$ cat config.mk
export PLATFORM = ihp-sg13g2
export DESIGN_NAME = uart_rx_cfg
export DESIGN_NICKNAME = d
export VERILOG_FILES = /design/src/rtl/uart_rx_cfg.sv
export SDC_FILE = /design/constraint.sdc
export NUM_CORES = 1
export LEC_CHECK = 0
export BUFFER_PORTS_ARGS = -buffer_cell sg13g2_buf_2
export CAP_MARGIN = 20
export CORE_MARGIN = 20
export CORE_UTILIZATION = 62
export DETAILED_ROUTE_END_ITERATION = 12
export PLACE_DENSITY = 0.86
export SYNTH_ARGS = -nofsm -noshare
export SYNTH_HDL_FRONTEND = slang
export SYNTH_SLANG_ARGS = --single-unit
$ cat constraint.sdc
create_clock -name rx_clk -period 2.5 [get_ports rx_clk]
set_clock_uncertainty 0.1 [all_clocks]
set_input_delay 0.125 -clock rx_clk [delete_from_list [all_inputs] [get_ports rx_clk]]
set_output_delay 0.125 -clock rx_clk [all_outputs]
set_load 0.01 [all_outputs]
$ cat src/rtl/uart_rx_cfg.sv
// uart_rx_cfg: oversampling UART receiver with configurable frame format and a valid/ready holding register.
module uart_rx_cfg #(
  parameter int DATA_BITS  = 8,
  parameter int OVERSAMPLE = 16,
  parameter int PARITY_EN  = 1,
  parameter int PARITY_ODD = 0,
  parameter int STOP_BITS  = 1
) (
  input  logic                 rx_clk,
  input  logic                 rx_rst_n,
  input  logic                 rx_en,
  input  logic                 i_rx,
  input  logic                 rx_o_ready,
  output logic [DATA_BITS-1:0] rx_o_data,
  output logic                 rx_o_data_valid,
  output logic                 rx_o_parity_err,
  output logic                 rx_o_frame_err,
  output logic                 rx_o_overrun,
  output logic                 rx_o_busy
);
  localparam int CW = $clog2(OVERSAMPLE);
  localparam int IW = $clog2(DATA_BITS + 1);
  localparam logic [CW-1:0] C_HALF = CW'(OVERSAMPLE / 2 - 1);
  localparam logic [CW-1:0] C_FULL = CW'(OVERSAMPLE - 1);
  localparam logic [IW-1:0] I_LAST = IW'(DATA_BITS - 1);
  localparam logic [IW-1:0] I_STOP = IW'(STOP_BITS - 1);
  localparam logic P_ODD = (PARITY_ODD != 0);

  typedef enum logic [2:0] {S_IDLE, S_START, S_DATA, S_PARITY, S_STOP} state_t;

  logic [1:0]           r_sync;
  logic                 r_prev;
  state_t               r_state;
  logic [CW-1:0]        r_cnt;
  logic [IW-1:0]        r_idx;
  logic [DATA_BITS-1:0] r_shift;
  logic                 r_perr;
  logic                 r_ferr;
  logic                 r_done;
  logic [DATA_BITS-1:0] r_data;
  logic                 r_valid;
  logic                 r_pe;
  logic                 r_fe;
  logic                 r_ovr;
  logic                 w_s_rx;
  logic                 w_tick;
  logic                 w_xfer;

  assign w_s_rx = r_sync[1];
  assign w_tick = (r_cnt == C_FULL);
  assign w_xfer = r_valid && rx_o_ready;

  always_ff @(posedge rx_clk or negedge rx_rst_n) begin
    if (!rx_rst_n) begin
      r_sync <= 2'b11;
      r_prev <= 1'b1;
    end else begin
      r_sync <= {r_sync[0], i_rx};
      r_prev <= r_sync[1];
    end
  end

  // r_prev must be high for a start, so a held-low break never re-triggers a frame
  always_ff @(posedge rx_clk or negedge rx_rst_n) begin
    if (!rx_rst_n) begin
      r_state <= S_IDLE;
      r_cnt   <= '0;
      r_idx   <= '0;
      r_shift <= '0;
      r_perr  <= 1'b0;
      r_ferr  <= 1'b0;
      r_done  <= 1'b0;
    end else if (!rx_en) begin
      r_state <= S_IDLE;
      r_cnt   <= '0;
      r_idx   <= '0;
      r_done  <= 1'b0;
    end else begin
      r_done <= 1'b0;
      r_cnt  <= r_cnt + 1'b1;
      case (r_state)
        S_IDLE: begin
          r_cnt <= '0;
          if (r_prev && !w_s_rx) r_state <= S_START;
        end
        S_START: if (r_cnt == C_HALF) begin
          r_cnt   <= '0;
          r_idx   <= '0;
          r_perr  <= 1'b0;
          r_ferr  <= 1'b0;
          r_state <= w_s_rx ? S_IDLE : S_DATA;
        end
        S_DATA: if (w_tick) begin
          r_cnt   <= '0;
          r_shift <= {w_s_rx, r_shift[DATA_BITS-1:1]};
          r_idx   <= r_idx + 1'b1;
          if (r_idx == I_LAST) begin
            r_idx   <= '0;
            r_state <= (PARITY_EN != 0) ? S_PARITY : S_STOP;
          end
        end
        S_PARITY: if (w_tick) begin
          r_cnt   <= '0;
          r_perr  <= ^r_shift ^ w_s_rx ^ P_ODD;
          r_state <= S_STOP;
        end
        S_STOP: if (w_tick) begin
          r_cnt  <= '0;
          r_ferr <= r_ferr | ~w_s_rx;
          r_idx  <= r_idx + 1'b1;
          if (r_idx == I_STOP) begin
            r_idx   <= '0;
            r_done  <= 1'b1;
            r_state <= S_IDLE;
          end
        end
        default: r_state <= S_IDLE;
      endcase
    end
  end

  always_ff @(posedge rx_clk or negedge rx_rst_n) begin
    if (!rx_rst_n) begin
      r_data  <= '0;
      r_valid <= 1'b0;
      r_pe    <= 1'b0;
      r_fe    <= 1'b0;
      r_ovr   <= 1'b0;
    end else begin
      if (r_done && (!r_valid || rx_o_ready)) begin
        r_data  <= r_shift;
        r_pe    <= r_perr;
        r_fe    <= r_ferr;
        r_valid <= 1'b1;
      end else if (w_xfer) begin
        r_valid <= 1'b0;
      end
      if (w_xfer) r_ovr <= 1'b0;
      else if (r_done && r_valid) r_ovr <= 1'b1;
    end
  end

  assign rx_o_data       = r_data;
  assign rx_o_data_valid = r_valid;
  assign rx_o_parity_err = r_pe;
  assign rx_o_frame_err  = r_fe;
  assign rx_o_overrun    = r_ovr;
  assign rx_o_busy       = (r_state != S_IDLE);
endmodule

==> results of run 1 <==
-- worst max path at each step --
stage | from | end | slack (ns) | cells after the start
after global routing | r_cnt[0] | r_shift[6] | 1.09 | 5
after detailed placement | r_cnt[0] | r_shift[6] | 1.19 | 5
final | r_cnt[0] | r_shift[6] | 1.18 | 5
after CTS | r_cnt[0] | r_shift[6] | 1.18 | 5
after floorplan | r_cnt[0] | r_shift[6] | 1.30 | 5
after global placement | r_cnt[0] | r_shift[2] | 1.25 | 5
-- worst register-to-register path, stage delays in order, from the launching register on --
cell and delay (ns):
dfrbpq_1 0.24, and3_1 0.23, nand2_2 0.10, nor3_2 0.11
buf_1 0.21, mux2_1 0.21
-- metrics by stage --
stage / instance area, um^2 / util [%] / setup WS [ns] / total power [mW]
floorplan: 3210 / - / 1.30 / 0.829
global placement: 3380 / 69.5 / 1.25 / 0.844
detailed placement: 3380 / 69.5 / 1.19 / 0.846
CTS: 3580 / 73.5 / 1.18 / 1.12
global route: 3580 / 73.5 / 1.09 / 1.14
finish: 3580 / 73.5 / 1.18 / 1.11
-- layout make-up --
type	instances	area, um^2	share of cell area (%)
Multi-Input combinational cell	114	1290	36.1
Inverter	7	38.1	1.06
Clock buffer	9	131	3.65
Timing Repair Buffer	32	290	8.11
Clock inverter	3	16.3	0.456
Sequential cell	37	1810	50.7
-- cell families (layout without fill, tap and decap cells) --
kind of cell / after synthesis / count (layout) / synth area share [%]
multiplexers: 18 / 18 / 10.2
XOR/XNOR: 10 / 10 / 4.53
flip-flops: 37 / 37 / 56.5
buffers and inverters: 13 / 51 / 3.28
AO/OA/AOI/OAI: 24 / 24 / 7.18
AND/OR/NAND/NOR: 62 / 62 / 18.3
-- timing repair --
action	CTS	global route
resized for setup	0	0
hold buffers	3	0
hold endpoints to repair	3	0
setup buffers	0	0
-- cell usage after synthesis --
master,instances
nor3_2,1
nor3_1,2
a21oi_1,7
inv_1,7
buf_1,4
a21o_1,2
nand3_1,12
a22oi_1,3
nand2b_2,1
buf_8,1
xnor2_1,8
nand2_1,6
mux2_1,18
nand3b_1,3
and2_1,4
nand4_1,3
xor2_1,2
nor4_1,2
nor2b_1,3
and3_1,2
buf_4,1
and4_1,3
nor2_1,12
nand2b_1,7
o21ai_1,12
nand2_2,1
dfrbpq_1,37
-- metal layers --
metal   global-route usage [%]  vias to the layer above
Metal5                       0                        -
Metal4                       0                        0
Metal3                    8.95                       20
Metal2                    15.5                      601
Metal1                       -                      680
-- state kept, by name, indices dropped and copies added (netlist names), 2 cells and up --
register and flops:
r_cnt 4, r_idx 4, r_shift 8, r_state 3
r_sync 2, rx_o_data 8
-- power groups by stage --
stage               combinational, mW  sequential [mW]  clock (mW)
detailed placement             0.0339            0.812           0
global placement               0.0321            0.812           0
floorplan                      0.0175            0.811           0
global route                   0.0400            0.803       0.299
finish                         0.0367            0.803       0.269
CTS                            0.0367            0.803       0.275
-- cell usage in the layout (no fill, tap or decap) --
| cell type | instances |
|---|---|
| and4_1 | 3 |
| and2_1 | 4 |
| nand3_1 | 12 |
| mux2_1 | 18 |
| buf_1 | 12 |
| a21oi_1 | 7 |
| nand2b_2 | 1 |
| nand4_1 | 3 |
| a21o_1 | 2 |
| nor4_1 | 2 |
| a22oi_1 | 3 |
| nand2b_1 | 7 |
| nand3b_1 | 3 |
| inv_1 | 10 |
| nand2_2 | 1 |
| dfrbpq_1 | 37 |
| nor2b_1 | 3 |
| buf_4 | 9 |
| nand2_1 | 6 |
| xor2_1 | 2 |
| nor2_1 | 12 |
| o21ai_1 | 12 |
| buf_2 | 17 |
| xnor2_1 | 8 |
| and3_1 | 2 |
| dlygate4sd3_1 | 3 |
| nor3_2 | 1 |
| nor3_1 | 2 |
==> out/results.tsv, run 1 <==
stage	metric	value	unit
setup_path	CP cell instances	and3_1, nand2_2, nor3_2, buf_1, mux2_1	
worst_hold_path	hold wc startpoint	rx_en	
routing	initial detailed-routing violation count	58	
clocking	CTS Buffer Depth	2	
layout	fin nets	206	
synthesis	Mapped Nets	169	
global_route	GR Util All Layers	5.90	%
synthesis	register area share after synthesis	56.5	%
setup_path	Startpoint Class	register	
routing	wire length on Metal3	2.04	mm
setup_path	crit path max fanout	8	
timing	Final Slew Violations	0	
worst_hold_path	Worst Hold Class	input pin to register	
clocking	H-tree levels	3	
floorplanning	Ports	18	
place	PortBufs	17	
timing	Final Cycle Share	52.9	%
synthesis	Mapped Area	3210	um^2
synthesis	top cells by area, synth	dfrbpq_1 (57%), mux2_1 (10%), xnor2_1 (3.6%), nand3_1 (3.4%), o21ai_1 (3.4%)	
synthesis	Avg Inst Size Synth	19.6	um^2
worst_hold_path	hold depth	3	
clocking	TritonCTS buffer count	9	
routing	via count	1301	
floorplanning	die extent in y	112	um
power_and_ir_drop	switching portion of total power	14.3	%
global_route	antenna violations before repair	0	
setup_path	launching point of the worst reg2reg path	r_cnt[0]	
power_and_ir_drop	P_sw	0.159	mW
synthesis	Synthesis Warnings	1	
power_and_ir_drop	combinational power share	3.3	%
power_and_ir_drop	maximum vdd drop	1550	uV
timing	final number of setup-violating endpoints	0	
setup_path	critical path type	register to register	
global_route	largest net degree at the start of global routing	9	
global_route	first-pass GRT wire length	8.06	mm
synthesis	Yosys top cell area share	56.5	%
clocking	latest clock arrival within the worst-skew pair	0.22	ns
synthesis	largest area contributor in the netlist	dfrbpq_1	
setup_path	Buf/Inv on CP	1	
timing	fmax	0.757	GHz
power_and_ir_drop	pwr/cell area	310	nW/um^2
routing	Final ANT Viol Nets	0	
setup_path	Reg2Reg Depth	5	
power_and_ir_drop	Clock power frac	24.2	%
power_and_ir_drop	LEAKAGE	100	nW
routing	Avg WL per Cell	24.3	um
floorplanning	Die ar.	12500	um^2
setup_path	WP data arrival	1.32	ns
power_and_ir_drop	Pint	0.950	mW
setup_path	kind of end point of the critical path	register	
floorplanning	Well Taps	0	
timing	RSZ-0062 raised after global routing	no	
clocking	Sink Count	37	
timing	Final min period	1.32	ns
timing	worst-margin pin slew	0.396	ns
clocking	Worst-path clk slew	0.04	ns
floorplanning	die width	112	um
run_status	status	finished, final reports clean	
global_route	grt total ovfl	0	
routing	Metal4 WL	49	um
layout	Non-Filler Instances	202	
timing	Final Hold Viols	0	
timing	max-fanout violation count	0	
run	MaxCap Viol Count	0	
routing	Routed WL	4.91	mm
layout	fraction of layout cells with a size suffix above 1	14.4	%
place	routability cong.	0.474	
timing	worst hold slack	0.0911	ns
setup_path	RR Endpoint	r_shift[6]	
setup_path	CP top delay family	simple AND/OR/NAND/NOR gates	
worst_hold_path	Hold EP	r_ferr	
power_and_ir_drop	Reg power frac	72.4	%
synthesis	synth unique cells	27	
clocking	Root Buffer	buf_4	
place	Placed Cells	187	
routing	highest routed layer	Metal4	
timing	Fin Setup TNS	0	ns
routing	# DRC	0	
clocking	CTS tree	built	
floorplanning	Initial Utilization	65.9	%
routing	vias per inst	6.44	
synthesis	Synth Register Bits	37	
setup_path	Critical Path Max Stage Delay	0.24	ns
timing	slew margin rel.	84.2	%
synthesis	Syn Inst Count	164	
global_route	vias in the first global route	1344	
layout	area grow syn2layout	11.5	%
floorplanning	Core Area	4870	um^2
layout	fill count	211	
layout	# diodes	0	
routing	Pre-antenna DRT Iters	4	
setup_path	Slowest-stage cell, CP	dfrbpq_1	
place	DP Wirelength	3.79	mm
setup_path	R2R setup slack	1.18	ns
routing	Metal2 WL	2.81	mm
floorplanning	# rows	18	
setup_path	Required @ worst endpoint	2.50	ns
No activity file was read; power rests on OpenSTA's default activity.
==> run 2: changes to the inputs <==
Settings changed: ABC_AREA from default to 1, CORE_UTILIZATION 62 to 52, PLACE_DENSITY 0.86 to 0.77.
Clock period 2.5 ns to 1.1 ns, I/O delays scaled along.
==> run 2 against run 1 <==
The run now ends with negative setup slack unresolved. Wire length grew 10%. Critical path depth grew 5. Sequential share of layout area shrank 5.3 points. Utilization shrank 6.5 points. Critical path type unchanged.
==> out/results.tsv, run 2 <==
stage	metric	value	unit	change
global_route	grt total ovfl	0		unchanged
layout	most common cell after layout, fill and taps aside	buf_1		
timing	Final Cycle Share	103	%	+50 points
synthesis	top cells by area, synth	dfrbpq_1 (55%), nand2_1 (9.5%), o21ai_1 (6.1%), inv_1 (3.3%), nand2_2 (2.6%)		
synthesis	register area share after synthesis	55.1	%	-1.4 points
layout	cell area after layout	4010	um^2	+12%
routing	vias per inst	5.45		-15%
synthesis	synth unique cells	27		unchanged
place	PortBufs	17		unchanged
global_route	antenna violations before repair	0		unchanged
clocking	CTS tree	built		
routing	Metal4 WL	251	um	+410%
global_route	GR Util All Layers	5.42	%	-0.48 points
clocking	CTS Buffer Depth	2		unchanged
synthesis	Mapped Nets	203		+20%
worst_hold_path	hold wc startpoint	rx_en		
synthesis	Synthesis Warnings	1		unchanged
place	routability cong.	0.478		+0.82%
setup_path	R2R setup slack	-0.03	ns	-1.21 ns
setup_path	Required @ worst endpoint	1.11	ns	-1.39 ns
routing	Metal2 WL	2.83	mm	+0.53%
setup_path	WP data arrival	1.14	ns	-0.18 ns
global_route	first-pass GRT wire length	8.41	mm	+4.3%
synthesis	top-count cell post-synth	nand2_1		
setup_path	launching point of the worst reg2reg path	r_state[2]		
routing	wire length on Metal3	2.30	mm	+13%
routing	Avg WL per Cell	19.6	um	-19%
floorplanning	Die ar.	14300	um^2	+14%
power_and_ir_drop	LEAKAGE	147	nW	+47%
place	DP Wirelength	3.86	mm	+2.0%
timing	max-fanout violation count	0		unchanged
synthesis	Syn Inst Count	198		+21%
setup_path	Reg2Reg Depth	10		+5
synthesis	Yosys top cell area share	55.1	%	-1.4 points
synthesis	Mapped Area	3290	um^2	+2.5%
power_and_ir_drop	pwr/cell area	783	nW/um^2	+150%
place	worst slack at placement	-0.0558	ns	-1.25 ns
routing	via count	1500		+15%
layout	commonest non-fill, non-tap cells in the layout	buf_1 (40), nand2_1 (37), dfrbpq_1 (32)		
routing	Pre-antenna DRT Iters	4		unchanged
routing	# DRC	0		unchanged
synthesis	Main synth FF type	dfrbpq_1		
floorplanning	Well Taps	0		unchanged
worst_hold_path	Worst Hold Class	input pin to register		
timing	Fin Setup TNS	-0.0956	ns	-0.0956 ns
timing	Final Hold Viols	0		unchanged
clocking	latest clock arrival within the worst-skew pair	0.22	ns	about the same
layout	utilization after layout	67.0	%	-6.5 points
worst_hold_path	hold depth	5		+2
layout	# diodes	0		unchanged
setup_path	crit path max fanout	4		-4
timing	Final Slew Violations	0		unchanged
setup_path	critical path type	register to register		
global_route	largest net degree at the start of global routing	9		unchanged
synthesis	Synth Register Bits	37		unchanged
place	DP Area	3620	um^2	+7.1%
floorplanning	Core Area	5990	um^2	+23%
floorplanning	die width	120	um	+6.8%
run_status	failing checks	negative setup slack		
timing	Worst Setup Slack, final	-0.0285	ns	-1.21 ns
timing	fmax	0.886	GHz	+17%
clocking	Root Buffer	buf_4		
global_route	vias in the first global route	1493		+11%
timing	Final min period	1.13	ns	-0.193 ns
run_status	status	complete, but fails checks		
power_and_ir_drop	maximum vdd drop	9150	uV	+490%
timing	final number of setup-violating endpoints	7		+7
floorplanning	# rows	20		+2
synthesis	largest area contributor in the netlist	dfrbpq_1		
setup_path	Startpoint Class	register		
worst_hold_path	Hold EP	r_idx[3]		
floorplanning	Initial Utilization	54.9	%	-11 points
run	MaxCap Viol Count	0		unchanged
timing	worst-margin pin slew	0.233	ns	-0.163 ns
routing	Routed WL	5.40	mm	+10%
synthesis	Synth top cells by count	nand2_1 (43), dfrbpq_1 (37), o21ai_1 (22)		
setup_path	RR Endpoint	r_state[2]		
layout	area grow syn2layout	22.0	%	
timing	slew margin rel.	90.7	%	+6.5 points
floorplanning	Ports	18		unchanged
clocking	TritonCTS buffer count	9		unchanged
clocking	Worst-path clk slew	0.05	ns	about the same
clocking	Sink Count	37		unchanged
layout	fraction of layout cells with a size suffix above 1	24.0	%	+9.6 points
floorplanning	die extent in y	120	um	+6.8%
routing	Final ANT Viol Nets	0		unchanged
routing	initial detailed-routing violation count	114		+97%
clocking	H-tree levels	3		unchanged
setup_path	kind of end point of the critical path	register		
layout	fin nets	279		+35%
timing	RSZ-0062 raised after global routing	yes		
synthesis	Avg Inst Size Synth	16.6	um^2	-15%
==> run 2: power breakdown <==
part / switching [mW] / internal, mW
combinational: 0.320 / 0.239
sequential: 0.0449 / 1.93
clock: 0.298 / 0.308
==> run 2: logic make-up (layout without fill, tap and decap cells) <==
kind of cell    count (synthesis)  after routing  share of synthesized area, %
buf+inv                        27            104                          6.56
flops                          37             37                          55.1
mux                             3              3                          1.65
compound gates                 33             33                          9.43
xor+xnor                        9              9                          3.97
simple gates                   89             89                          23.3
==> run 2: area by class of cell <==
cell class                      instances  area (um^2)
Inverter                               23          134
Clock buffer                            9          131
Multi-Input combinational cell        134         1290
Clock inverter                          3         16.3
Sequential cell                        37         1820
Timing Repair Buffer                   69          617
Fill cell                             289         1970
==> run 2: worst max-delay path, stage by stage (launching register included) <==
cell,delay (ns)
dfrbpq_2,0.22
inv_4,0.04
nor3_2,0.14
buf_2,0.12
nand2_2,0.05
nand2_1,0.05
nor2_2,0.04
nand2_2,0.05
buf_1,0.09
nand3_1,0.07
nand2_1,0.04
==> run 2: per-layer routing <==
layer   vias up  global-route usage, %  part of all wire [%]
Metal5        -                      0                  0.26
Metal4        2                  0.271                   4.7
Metal3       36                   8.91                    43
Metal2      637                   13.1                    52
Metal1      825                      -                     -
==> run 2: how the worst max path moves through the flow <==
stage	depth (start not counted)	end	from
after CTS	7	r_idx[0]	r_cnt[1]
after floorplan	9	r_idx[1]	r_state[2]
after detailed placement	9	r_idx[3]	r_state[2]
after global routing	10	r_state[2]	r_cnt[1]
after global placement	9	r_idx[3]	r_state[2]
final	10	r_state[2]	r_state[2]
==> run 2: metrics by stage <==
step           total power, mW  std cells  hold WS [ns]
4_1_cts                   3.09        270        0.0184
6_report                  3.14        275        0.0288
3_3_place_gp              2.46        245        0.0640
3_5_place_dp              2.46        245        0.0662
5_1_grt                   3.28        275        0.0204
2_1_floorplan             2.29        198       0.00584
==> run 2: timing repair <==
item                                    CTS  global route
hold endpoints to repair                  5             0
setup buffers                             9             8
resized for setup                         1            19
endpoints found under the setup margin    7            18
hold buffers                              4             0
pin swaps                                 6             9
